## src/rtl/rhythm_pkg.sv

```systemverilog
`default_nettype none
// ----------------------------------------------------------------------------
// rhythm_pkg: sound-command and FSM enums, note ROM and half-period helper.
// Rev 1.0
// ----------------------------------------------------------------------------
package rhythm_pkg;

  typedef enum logic [1:0] {
    SND_NONE = 2'd0,
    SND_HIT  = 2'd1,
    SND_MISS = 2'd2,
    SND_OVER = 2'd3
  } snd_cmd_e;

  typedef enum logic [1:0] {
    ST_IDLE = 2'd0,
    ST_LOAD = 2'd1,
    ST_TONE = 2'd2,
    ST_GAP  = 2'd3
  } seq_state_e;

  localparam int unsigned F_HIT    = 1047;
  localparam int unsigned F_MISS_0 = 330;
  localparam int unsigned F_MISS_1 = 262;
  localparam int unsigned F_OVER_0 = 523;
  localparam int unsigned F_OVER_1 = 392;
  localparam int unsigned F_OVER_2 = 262;

  localparam int NOTE_ROM_SIZE = 6;

  // Sequences are packed back to back: hit at 0, miss at 1..2, game-over at 3..5.
  localparam int unsigned NOTE_ROM [0:NOTE_ROM_SIZE-1] = '{
    F_HIT, F_MISS_0, F_MISS_1, F_OVER_0, F_OVER_1, F_OVER_2
  };

  function automatic logic [2:0] rom_base(input snd_cmd_e cmd);
    case (cmd)
      SND_HIT:  return 3'd0;
      SND_MISS: return 3'd1;
      SND_OVER: return 3'd3;
      default:  return 3'd0;
    endcase
  endfunction

  function automatic logic [1:0] note_count(input snd_cmd_e cmd);
    case (cmd)
      SND_HIT:  return 2'd1;
      SND_MISS: return 2'd2;
      SND_OVER: return 2'd3;
      default:  return 2'd0;
    endcase
  endfunction

  function automatic logic [23:0] half_period(input int unsigned clk_hz, input int unsigned freq);
    return 24'(clk_hz / (2 * freq));
  endfunction

endpackage
`default_nettype wire

```

## src/rtl/sound_cmd_fifo.sv

```systemverilog
`default_nettype none
// ----------------------------------------------------------------------------
// sound_cmd_fifo: synchronous FIFO; flush has priority over push and pop.
// Rev 1.0
// ----------------------------------------------------------------------------
module sound_cmd_fifo #(
  parameter int unsigned DEPTH = 4,
  parameter int unsigned WIDTH = 2
) (
  input  logic                   clk,
  input  logic                   rst_n,
  input  logic                   push,
  input  logic                   pop,
  input  logic                   flush,
  input  logic [WIDTH-1:0]       din,
  output logic [WIDTH-1:0]       dout,
  output logic [$clog2(DEPTH):0] count,
  output logic                   full,
  output logic                   empty
);
  localparam int AW = $clog2(DEPTH);
  localparam logic [AW:0] FULL_CNT = (AW+1)'(DEPTH);

  logic [WIDTH-1:0] mem [0:DEPTH-1];
  logic [AW-1:0]    wr_ptr;
  logic [AW-1:0]    rd_ptr;
  logic             do_push;
  logic             do_pop;

  assign full    = (count == FULL_CNT);
  assign empty   = (count == '0);
  assign do_push = push && !full;
  assign do_pop  = pop && !empty;
  assign dout    = mem[rd_ptr];

  always_ff @(posedge clk) begin
    if (do_push && !flush) begin
      mem[wr_ptr] <= din;
    end
  end

  // Depth is a power of two, so pointers wrap naturally.
  always_ff @(posedge clk or negedge rst_n) begin
    if (!rst_n) begin
      wr_ptr <= '0;
      rd_ptr <= '0;
      count  <= '0;
    end else if (flush) begin
      wr_ptr <= '0;
      rd_ptr <= '0;
      count  <= '0;
    end else begin
      if (do_push) wr_ptr <= wr_ptr + 1'b1;
      if (do_pop)  rd_ptr <= rd_ptr + 1'b1;
      case ({do_push, do_pop})
        2'b10:   count <= count + 1'b1;
        2'b01:   count <= count - 1'b1;
        default: count <= count;
      endcase
    end
  end

endmodule
`default_nettype wire

```

## src/rtl/piezo_sequencer.sv

```systemverilog
`default_nettype none
// ----------------------------------------------------------------------------
// piezo_sequencer: queues sound commands and plays them as square-wave notes.
// PIEZO_SEQ_PREEMPT_EN: game-over flushes the queue and aborts playback. Rev 1.0
// ----------------------------------------------------------------------------
module piezo_sequencer
  import rhythm_pkg::*;
#(
  parameter int unsigned CLK_HZ     = 50_000_000,
  parameter int unsigned FIFO_DEPTH = 4,
  parameter int unsigned NOTE_MS    = 60,
  parameter int unsigned GAP_MS     = 10
) (
  input  logic                        i_Clk,
  input  logic                        i_Rst,
  input  logic [1:0]                  i_Sound_Cmd,
  input  logic                        i_Mute,
  output logic                        o_Piezo,
  output logic                        o_Busy,
  output logic                        o_Drop,
  output logic [$clog2(FIFO_DEPTH):0] o_Fifo_Cnt
);
  localparam logic [31:0] NOTE_LAST = 32'(CLK_HZ / 1000 * NOTE_MS - 1);
  localparam logic [31:0] GAP_LAST  = 32'(CLK_HZ / 1000 * GAP_MS - 1);
  localparam logic [23:0] HP_TABLE [0:NOTE_ROM_SIZE-1] = '{
    half_period(CLK_HZ, NOTE_ROM[0]), half_period(CLK_HZ, NOTE_ROM[1]),
    half_period(CLK_HZ, NOTE_ROM[2]), half_period(CLK_HZ, NOTE_ROM[3]),
    half_period(CLK_HZ, NOTE_ROM[4]), half_period(CLK_HZ, NOTE_ROM[5])
  };

  logic [1:0]  cmd_prev;
  logic        capture;
  logic        preempt;
  logic        push;
  logic        pop;
  logic        drop;
  logic        drop_q;
  logic        fifo_full;
  logic        fifo_empty;
  logic [1:0]  fifo_dout;
  seq_state_e  state;
  snd_cmd_e    seq;
  logic [1:0]  note_idx;
  logic [2:0]  rom_idx;
  logic [23:0] half_per;
  logic [23:0] half_cnt;
  logic [31:0] phase_cnt;
  logic        wave;

  // Edge-style capture: a held level yields one event, any change to a non-zero code is new.
  assign capture = (i_Sound_Cmd != SND_NONE) && (i_Sound_Cmd != cmd_prev);

`ifdef PIEZO_SEQ_PREEMPT_EN
  assign preempt = capture && (i_Sound_Cmd == SND_OVER);
`else
  assign preempt = 1'b0;
`endif

  assign push    = capture && !preempt && !fifo_full;
  assign drop    = capture && !preempt && fifo_full;
  assign pop     = (state == ST_IDLE) && !fifo_empty && !preempt;
  assign rom_idx = rom_base(seq) + {1'b0, note_idx};

  sound_cmd_fifo #(
    .DEPTH (FIFO_DEPTH),
    .WIDTH (2)
  ) u_fifo (
    .clk   (i_Clk),
    .rst_n (i_Rst),
    .push  (push),
    .pop   (pop),
    .flush (preempt),
    .din   (i_Sound_Cmd),
    .dout  (fifo_dout),
    .count (o_Fifo_Cnt),
    .full  (fifo_full),
    .empty (fifo_empty)
  );

  always_ff @(posedge i_Clk or negedge i_Rst) begin
    if (!i_Rst) begin
      cmd_prev  <= 2'd0;
      drop_q    <= 1'b0;
      state     <= ST_IDLE;
      seq       <= SND_NONE;
      note_idx  <= 2'd0;
      half_per  <= 24'd0;
      half_cnt  <= 24'd0;
      phase_cnt <= 32'd0;
      wave      <= 1'b0;
    end else begin
      cmd_prev <= i_Sound_Cmd;
      drop_q   <= drop;
      if (preempt) begin
        state    <= ST_LOAD;
        seq      <= SND_OVER;
        note_idx <= 2'd0;
        wave     <= 1'b0;
      end else begin
        case (state)
          ST_IDLE: begin
            if (!fifo_empty) begin
              seq      <= snd_cmd_e'(fifo_dout);
              note_idx <= 2'd0;
              state    <= ST_LOAD;
            end
          end
          ST_LOAD: begin
            half_per  <= HP_TABLE[rom_idx];
            half_cnt  <= 24'd0;
            phase_cnt <= 32'd0;
            wave      <= 1'b1;
            state     <= ST_TONE;
          end
          ST_TONE: begin
            if (phase_cnt >= NOTE_LAST) begin
              phase_cnt <= 32'd0;
              wave      <= 1'b0;
              state     <= ST_GAP;
            end else begin
              phase_cnt <= phase_cnt + 32'd1;
              if (half_cnt >= half_per - 24'd1) begin
                half_cnt <= 24'd0;
                wave     <= ~wave;
              end else begin
                half_cnt <= half_cnt + 24'd1;
              end
            end
          end
          default: begin
            if (phase_cnt >= GAP_LAST) begin
              if (({1'b0, note_idx} + 3'd1) < {1'b0, note_count(seq)}) begin
                note_idx <= note_idx + 2'd1;
                state    <= ST_LOAD;
              end else begin
                state <= ST_IDLE;
              end
            end else begin
              phase_cnt <= phase_cnt + 32'd1;
            end
          end
        endcase
      end
    end
  end

  assign o_Piezo = wave && !i_Mute;
  assign o_Busy  = (state != ST_IDLE);
  assign o_Drop  = drop_q;

endmodule
`default_nettype wire
```

## config.mk

```make
export PLATFORM = asap7
export DESIGN_NAME = piezo_sequencer
export DESIGN_NICKNAME = d
export VERILOG_FILES = /design/src/rtl/rhythm_pkg.sv /design/src/rtl/sound_cmd_fifo.sv /design/src/rtl/piezo_sequencer.sv
export SDC_FILE = /design/constraint.sdc
export NUM_CORES = 1
export LEC_CHECK = 0
export BUFFER_PORTS_ARGS = -buffer_cell BUFx3_ASAP7_75t_R
export CORE_MARGIN = 1
export CORE_UTILIZATION = 40
export CORNER = WC
export CTS_CLUSTER_SIZE = 25
export DETAILED_ROUTE_END_ITERATION = 10
export PLACE_DENSITY = 0.64
export SYNTH_ARGS = -nofsm -noshare
export SYNTH_HDL_FRONTEND = slang
export SYNTH_SLANG_ARGS = --single-unit
export TNS_END_PERCENT = 20
```

## constraint.sdc

```tcl
# times in ps, capacitances in fF
create_clock -name i_Clk -period 950 [get_ports i_Clk]
set_input_delay 190 -clock i_Clk [delete_from_list [all_inputs] [get_ports i_Clk]]
set_output_delay 190 -clock i_Clk [all_outputs]
set_load 1 [all_outputs]
```

==> flow_metrics.tcl, run 1 <==
set metrics [dict create \
    num_vias 5407 \
    ys_seq_elements 95 \
    placedCellCount 765 \
    cts_made_buffers 9 \
    wl_per_cell_um 1.786 \
    layout.cells.non_filler 781 \
    drive_above_1_share 0.2519 \
    tightest_slew_ps 240.3 \
    viasPerCell 6.923 \
    fmax_mhz 1205 \
    start_util 0.4049 \
    ir_worst_vdd_mv 0.7760 \
    setup_slack_ps 119.9 \
    synth_comb_area_leader "simple AND/OR/NAND/NOR gates" \
    slew_viol_final 0 \
    die_width_um 16.42 \
    io_buffers 10 \
    synthTopCellsByArea "DFFASRHQNx1 (40%), XNOR2x2 (5.8%), AND2x2 (4.9%), AO21x1 (4.2%), AND3x1 (4.1%)" \
    multi_input_area_um2 43.40 \
    place_ws_ps 132.2 \
    setup_tns_ps 0 \
    start_kind "register" \
    die_h_um 16.42 \
    grt_pass1_vias 4958 \
    ios 11 \
    yosys.area_share.simple 0.2759 \
    post-route-period-util 0.8738 \
    hp-class "reg2reg" \
    antenna_cells 0 \
    postCtsSetupRepairBufs 0 \
    rsz0062_at_grt "no" \
    routed_wl_um 1395 \
    status "completed" \
    power.density_nw_per_um2 1927 \
    synth-adder-area-share 0.002453 \
    dieArea_um2 269.7 \
    grt_max_degree 68 \
    cap_violations 0 \
    end_kind "register" \
    critical_path.max_fanout 15 \
    ys_warn_count 1 \
    cts-root-buf "BUFx4" \
    synth_cell_type_count 36 \
    setup_viol 0 \
    synth-compound-area-share 0.1524 \
    drc 0 \
    core_area_um2 205.5 \
    area.sequential_um2 35.31 \
    yosysSeqAreaShare 0.4243 \
    avgSynthCellArea_um2 0.1411 \
    period_needed_ps 830.1 \
    antenna_left 0 \
    area.growth.synth_to_final_pct 9.793 \
    required_ps 1044 \
    synth_ff_type "DFFASRHQNx1" \
    grt_pass1_wl_um 2356 \
    dp_hpwl_um 1021 \
    synthXorXnorAreaFrac 0.09075 \
    synthArstFlopShare 0.9158 \
    clock_latency_ps 100 \
    dr.pass1.iters 4 \
    path_clk_slew_ps 48 \
    cts_resized 0 \
    synth_top_area_cell "DFFASRHQNx1" \
    grtUsageTotal 0.06650 \
    rows 53 \
    worstSetupPathType "reg2reg" \
    p_leak_nw 1046 \
    synth_most_common_cell "DFFASRHQNx1" \
    place_congestion 0.5720 \
    cts-hold-fix-buffers 0 \
    synth_commonest_cells "DFFASRHQNx1 (87), INVx1 (53), AND2x2 (47)" \
    syn_inst 590 \
    cts_buffer_depth 2 \
    slew_headroom 0.2492 \
    clkSinkCount 95 \
    drt-initial-drc-count 115 \
    synth_area_um2 83.22 \
    fin_nets 676 \
    synth_top_area_share 0.3963 \
    holdWs_ps 86.42 \
    cts-htree-levels 3 \
    hold_viol 0 \
    critical_path_arrival_ps 924 \
    fillers 1004 \
    grt-ovfl-total 0 \
    skew_ps 8.634 \
    cts_tree "done" \
]
## cell type report
class,instances,area share
inverter,53,0.02537
timing repair buffer,12,0.01133
sequential,95,0.3865
multi-input combinational,412,0.4750
tap,106,0.03383
tie,87,0.04165
clock inverter,5,0.01021
clock buffer,11,0.01612
## flip-flops by register name (all words and copies together), names as in the netlist
name and cells:
u_fifo.wr_ptr 2, u_fifo.rd_ptr 2, phase_cnt 32, seq 2, o_Drop 1, half_cnt 24
state 2, half_per 14, u_fifo.count 3, note_idx 2, wave 1, cmd_prev 2
u_fifo.mem 8
## final timing paths
check	depth (start not counted)	start	endpoint	slack (ps)
max	10	half_per[8]	half_cnt[21]	120
min	1	phase_cnt[25]	phase_cnt[25]	86
max reg2reg	10	half_per[8]	half_cnt[21]	120
min reg2reg	1	phase_cnt[25]	phase_cnt[25]	86
max in group asynchronous	2	i_Rst	phase_cnt[4]	628
min in group asynchronous	1	i_Rst	half_cnt[18]	133
## power breakdown
part	internal [W]	switching [W]
sequential	0.0000752	0.00000675
clock	0.0000262	0.0000347
combinational	0.0000178	0.0000143
## kinds of logic (layout without fill, tap and decap cells)
family          count (synthesis)  in the layout
xor+xnor                       47             47
flops                          95             95
simple gates                  247            247
compound gates                117            117
other cells                     1             87
fa+ha+maj                       1              1
buf+inv                        82             81
## cells in the final DEF, fill, tap and decap left out, types with 8 or more instances in the layout
cell	n
DFFHQNx1	8
OAI21x1	19
TIEHIx1	87
AOI21x1	10
NAND2x1	28
OR2x2	12
AND2x2	47
BUFx4	10
AND4x1	16
OR5x1	12
XNOR2x2	30
OR3x1	33
INVx1	53
OA21x2	20
OA211x2	12
XOR2x2	16
AND3x1	39
OR4x1	16
AO21x1	40
BUFx3	9
NOR2x1	34
DFFASRHQNx1	87
## critical path, stage by stage, from the launching register on
cell,delay [ps]
DFFASRHQNx1,138
AND4x1,121
AND5x1,94
XNOR2x2,65
XNOR2x2,42
OR5x1,73
AO21x1,36
AO32x1,60
AO21x1,85
BUFx2,69
AND2x2,39
## metal layers
metal / global-route usage / wire (µm) / up-vias
M1: - / - / 2103
M2: 0.1559 / 562 / 3066
M3: 0.1369 / 719 / 227
M4: 0.02112 / 100 / 11
M5: 0.01057 / 12 / 0
M6: 0 / 0 / 0
M7: 0 / 0 / -
## through the flow
stage / cell area [µm²] / utilization / total power, W
6_report: 91.37 / 0.4445 / 0.0001761
5_1_grt: 91.37 / 0.4445 / 0.0001830
4_1_cts: 91.37 / 0.4445 / 0.0001777
3_5_place_dp: 88.97 / 0.4328 / 0.0001174
3_3_place_gp: 88.97 / 0.4328 / 0.0001169
2_1_floorplan: 86.98 / - / 0.0001102
Power figures use the tool's default switching activity.
==> run 2: changes to the inputs <==
--- a/config.mk
+++ b/config.mk
@@ -5,7 +5,7 @@
 export SDC_FILE = /design/constraint.sdc
 export NUM_CORES = 1
 export LEC_CHECK = 0
-export BUFFER_PORTS_ARGS = -buffer_cell BUFx3_ASAP7_75t_R
+export BUFFER_PORTS_ARGS = -buffer_cell BUFx2_ASAP7_75t_R
 export CORE_MARGIN = 1
 export CORE_UTILIZATION = 40
 export CORNER = WC
==> run 2 against run 1 <==
- wire length fell by 2.0%
- combinational power fell by 3%
- cell count unchanged
- design area up 0.14%
- critical path depth is the same
- critical endpoint is now half_cnt[16]
- highest routed layer unchanged
==> flow_metrics.tcl, run 2 (same netlist as run 1, synthesis figures left out) <==
set metrics [dict create \
    place_ws_ps 132.9 \
    path_clk_slew_ps 45 \
    dp_hpwl_um 1003 \
    ir_worst_vdd_mv 0.8960 \
    die_h_um 16.42 \
    core_area_um2 205.5 \
    fin_util 0.4452 \
    p_leak_nw 1051 \
    cts-root-buf "BUFx4" \
    placed_cell_area_um2 88.84 \
    cts_resized 0 \
    slowest_delay_ps 137 \
    cap_violations 0 \
    setup_slack_ps 121.3 \
    stdcell_area_um2 91.50 \
    setup_tns_ps 0 \
    period_needed_ps 828.7 \
    start_util 0.4049 \
    postCtsSetupRepairBufs 0 \
    grtUsageTotal 0.06530 \
    cts-hold-fix-buffers 0 \
    grt_pass1_vias 4887 \
    holdCritStartpoint "phase_cnt[28]" \
    drt-initial-drc-count 129 \
    post-route-period-util 0.8723 \
    required_ps 1044 \
    rows 53 \
    setup_viol 0 \
    slew_viol_final 0 \
    grt_max_degree 67 \
    grt-ovfl-total 0 \
    fmax_mhz 1207 \
    ios 11 \
    reg_top3 "phase_cnt (32), half_cnt (24), half_per (14)" \
    drc 0 \
    die_width_um 16.42 \
    start_kind "register" \
    dr_wl_m3_um 701 \
    grt_pass1_wl_um 2311 \
    antenna_cells 0 \
    viasPerCell 6.846 \
    dieArea_um2 269.7 \
    largest_reg_flops 32 \
    crit_start "half_per[8]" \
    hold_viol 0 \
    cts_tree "done" \
    skew_ps 8.223 \
    critical_path.max_fanout 15 \
    power.density_nw_per_um2 2015 \
    routed_wl_um 1367 \
    cts_made_buffers 9 \
    tightest_slew_ps 248.2 \
    num_vias 5347 \
    ff2ff_setup_slack_ps 121 \
    placedCellCount 765 \
    place_congestion 0.5655 \
    r2r-start "half_per[8]" \
    m4WireLength_um 80 \
    wl_per_cell_um 1.750 \
    clkSinkCount 95 \
    rsz0062_at_grt "no" \
    clock_latency_ps 99 \
    layout_common_cells "DFFASRHQNx1 (87), TIEHIx1 (87), INVx1 (53)" \
    hp-class "reg2reg" \
    io_buffers 10 \
    cts_buffer_depth 2 \
    cts-htree-levels 3 \
    status "completed" \
    fin_nets 676 \
    drive_above_1_share 0.2519 \
    worstSetupPathType "reg2reg" \
    slew_headroom 0.2243 \
    largest-register "phase_cnt" \
    antenna_left 0 \
    wl_m2_um 567 \
    crit_chain "AND4x1 > AND5x1 > XNOR2x2 > XNOR2x2 > OR5x1 > AO21x1 > AO32x1 > AO21x1 > BUFx2 > AND2x2" \
    layout.cells.non_filler 781 \
    critical_path_arrival_ps 923 \
    cp_slowest_cell "DFFASRHQNx1" \
    dr.pass1.iters 2 \
    end_kind "register" \
    area.growth.synth_to_final_pct 9.950 \
]
## run 2: changes by cell type in the layout (fill, tap and decap cells not counted)
cell       delta
CKINVDCx8     -1
BUFx4f        -1
INVx3         -2
INVx5         +2
BUFx3         -9
BUFx10        +1
BUFx2         +9
BUFx24        +1
## run 2: stage by stage
stage               hold slack [ps]  total power [W]
floorplan                     82.38        0.0001102
global placement              86.24        0.0001161
detailed placement            87.44        0.0001167
CTS                           87.22        0.0001861
global route                  86.47        0.0001913
finish                        86.28        0.0001844
## run 2: routing by layer
metal | global-route usage | vias up | share of wire
M3 | 0.1307 | 175 | 0.51
M6 | 0 | 0 | 0
M1 | - | 2103 | -
M2 | 0.1582 | 3053 | 0.41
M5 | 0.01333 | 0 | 0.012
M7 | 0 | - | 0
M4 | 0.01757 | 16 | 0.059
## run 2: cell type report
cell class                 count  area, µm²
fill                         995      114.0
tie                           87      3.805
clock buffer                  12      1.997
timing repair buffer          12     0.9040
inverter                      53      2.318
multi-input combinational    412      43.40
clock inverter                 4     0.6707
tap                          106      3.091
sequential                    95      35.31
## run 2: worst paths after layout
check	endpoint	depth (start not counted)
hold reg to reg	phase_cnt[28]	1
setup / recovery	half_cnt[16]	10
hold / removal	phase_cnt[28]	1
min in group asynchronous	half_cnt[23]	1
setup reg to reg	half_cnt[16]	10
max in group asynchronous	phase_cnt[4]	2
## run 2: power by group
group,switching (W),leakage [nW],internal [W],total [W]
clock,0.0000340,46.9,0.0000359,0.0000700
combinational,0.0000141,788,0.0000171,0.0000320
sequential,0.00000693,216,0.0000752,0.0000824
total,0.0000551,1050,0.000128,0.000184
## run 2: critical path: cells and delay by family (launching register included)
family          cells  cell delay, ps
flops               1             137
simple gates        4             326
buf+inv             1              69
xor+xnor            2             107
compound gates      3             182
==> run 3: changes to the inputs <==
--- a/config.mk
+++ b/config.mk
@@ -6,6 +6,7 @@
 export NUM_CORES = 1
 export LEC_CHECK = 0
 export BUFFER_PORTS_ARGS = -buffer_cell BUFx2_ASAP7_75t_R
+export CORE_ASPECT_RATIO = 1.25
 export CORE_MARGIN = 1
 export CORE_UTILIZATION = 40
 export CORNER = WC
==> run 3 against run 2 <==
- die area is 0.13% higher
- flip-flop and latch count stayed put
- clock skew is 0.19 ps lower
- via count is 1.3% higher
- sequential power hardly changed
- non-clock buffer count is 2 higher
- worst setup slack better by 8.0 ps
- count of clock-buffer cells in the layout is 2 lower
- combinational power hardly changed
- sequential share of layout area is 0.25 points higher
- critical path type unchanged
- largest cell class unchanged
==> flow_metrics.tcl, run 3 (same netlist as run 1, synthesis figures left out) <==
set metrics [dict create \
    grt_pass1_vias 5115 \
    io_buffers 10 \
    holdCritStartpoint "phase_cnt[24]" \
    r2r-start "half_per[1]" \
    slew_viol_final 0 \
    ir_worst_vdd_mv 0.5883 \
    antenna_left 0 \
    critical_path.max_fanout 14 \
    routed_wl_um 1405 \
    ios 11 \
    slowest_delay_ps 128 \
    crit_family "simple AND/OR/NAND/NOR gates" \
    start_kind "register" \
    cts_made_buffers 9 \
    postCtsSetupRepairBufs 0 \
    antenna_cells 0 \
    r2r_end "half_cnt[12]" \
    hold_viol 0 \
    grt_pass1_wl_um 2339 \
    num_vias 5415 \
    path_clk_slew_ps 46 \
    cp_slowest_cell "DFFASRHQNx1" \
    drt-initial-drc-count 111 \
    power.density_nw_per_um2 1815 \
    hp-class "reg2reg" \
    viasPerCell 6.811 \
    multi_input_area_um2 43.40 \
    cts_tree "done" \
    grt-ovfl-total 0 \
    crit_chain "AND4x1 > AND5x1 > XNOR2x2 > XNOR2x2 > OR5x1 > AO21x1 > AO32x1 > AO21x1 > BUFx2 > AND2x2" \
    die_h_um 18.13 \
    reg2regPathDepth 10 \
    area.sequential_um2 35.31 \
    fin_nets 678 \
    largest-register "phase_cnt" \
    fmax_mhz 1218 \
    core_area_um2 204.7 \
    grtUsageTotal 0.06506 \
    post-route-period-util 0.8639 \
    layout_common_cells "DFFASRHQNx1 (87), TIEHIx1 (87), INVx1 (53)" \
    drc 0 \
    skew_ps 8.034 \
    fillers 1022 \
    cts-htree-levels 3 \
    p_leak_nw 1034 \
    dp_hpwl_um 1052 \
    tightest_slew_ps 217.0 \
    slew_headroom 0.3219 \
    grt_max_degree 58 \
    setup_viol 0 \
    whs_endpoint "phase_cnt[24]" \
    status "completed" \
    crit_buf_inv 1 \
    required_ps 1043 \
    dieArea_um2 270.1 \
    wl_per_cell_um 1.767 \
    place_congestion 0.5473 \
    setup_slack_ps 129.3 \
    clkSinkCount 95 \
    area.growth.synth_to_final_pct 9.250 \
    place_ws_ps 141.1 \
    rows 59 \
    cap_violations 0 \
    die_width_um 14.90 \
    largest_reg_flops 32 \
    drive_above_1_share 0.2541 \
    cts_buffer_depth 2 \
    setup_tns_ps 0 \
    hold_depth 1 \
    reg_top3 "phase_cnt (32), half_cnt (24), half_per (14)" \
    rsz0062_at_grt "no" \
    period_needed_ps 820.7 \
    p_total_w 0.0001650 \
    ff2ff_setup_slack_ps 129 \
    cts-hold-fix-buffers 0 \
    start_util 0.4065 \
    cts-root-buf "BUFx4" \
    cts_resized 0 \
    end_kind "register" \
    fin_util 0.4441 \
    critical_path_arrival_ps 914 \
    dr.pass1.iters 4 \
    clock_latency_ps 98 \
    worstSetupPathType "reg2reg" \
]
[run 3: cell count changes in the layout (fill, tap and decap cells not counted), sizes merged]
cell     before  now
CKINVDC       1    0
INV          56   59
[run 3: where the power goes]
part	internal (W)	switching, W
Combinational	0.0000171	0.0000140
Clock	0.0000178	0.0000329
Sequential	0.0000753	0.00000689
[run 3: worst max-delay path by stage]
| stage | start | endpoint | slack (ps) | cells after the start |
|---|---|---|---|---|
| after floorplan | phase_cnt[0] | phase_cnt[21] | 247 | 10 |
| after global placement | half_per[1] | half_cnt[8] | 151 | 10 |
| after detailed placement | half_per[1] | half_cnt[8] | 141 | 10 |
| after CTS | half_per[1] | half_cnt[12] | 135 | 10 |
| after global routing | half_per[1] | half_cnt[14] | 110 | 10 |
| final | half_per[1] | half_cnt[12] | 129 | 10 |
[run 3: layer usage]
metal  GRT usage  vias to the layer above  routed length (µm)
M1             -                     2108                   -
M2        0.1412                     3083                 545
M3        0.1451                      201                 768
M4       0.01026                       23                  66
M5       0.01868                        0                  23
M6             0                        0                   0
M7             0                        -                   0
[run 3: metrics by stage]
stage / hold slack [ps] / instance area (µm²) / std cells
floorplan: 82.38 / 86.98 / 676
global placement: 85.91 / 89.33 / 779
detailed placement: 86.32 / 89.33 / 779
CTS: 86.55 / 90.92 / 795
global route: 88.61 / 90.92 / 795
finish: 86.42 / 90.92 / 795
[run 3: layout make-up]
type	instances	area share
multi-input cells	412	0.4774
flip-flops and latches	95	0.3884
clock buffers	10	0.01139
well taps	118	0.03784
inverters	53	0.02550
repair buffers	14	0.01155
tie cells	87	0.04185
clock inverters	6	0.006094
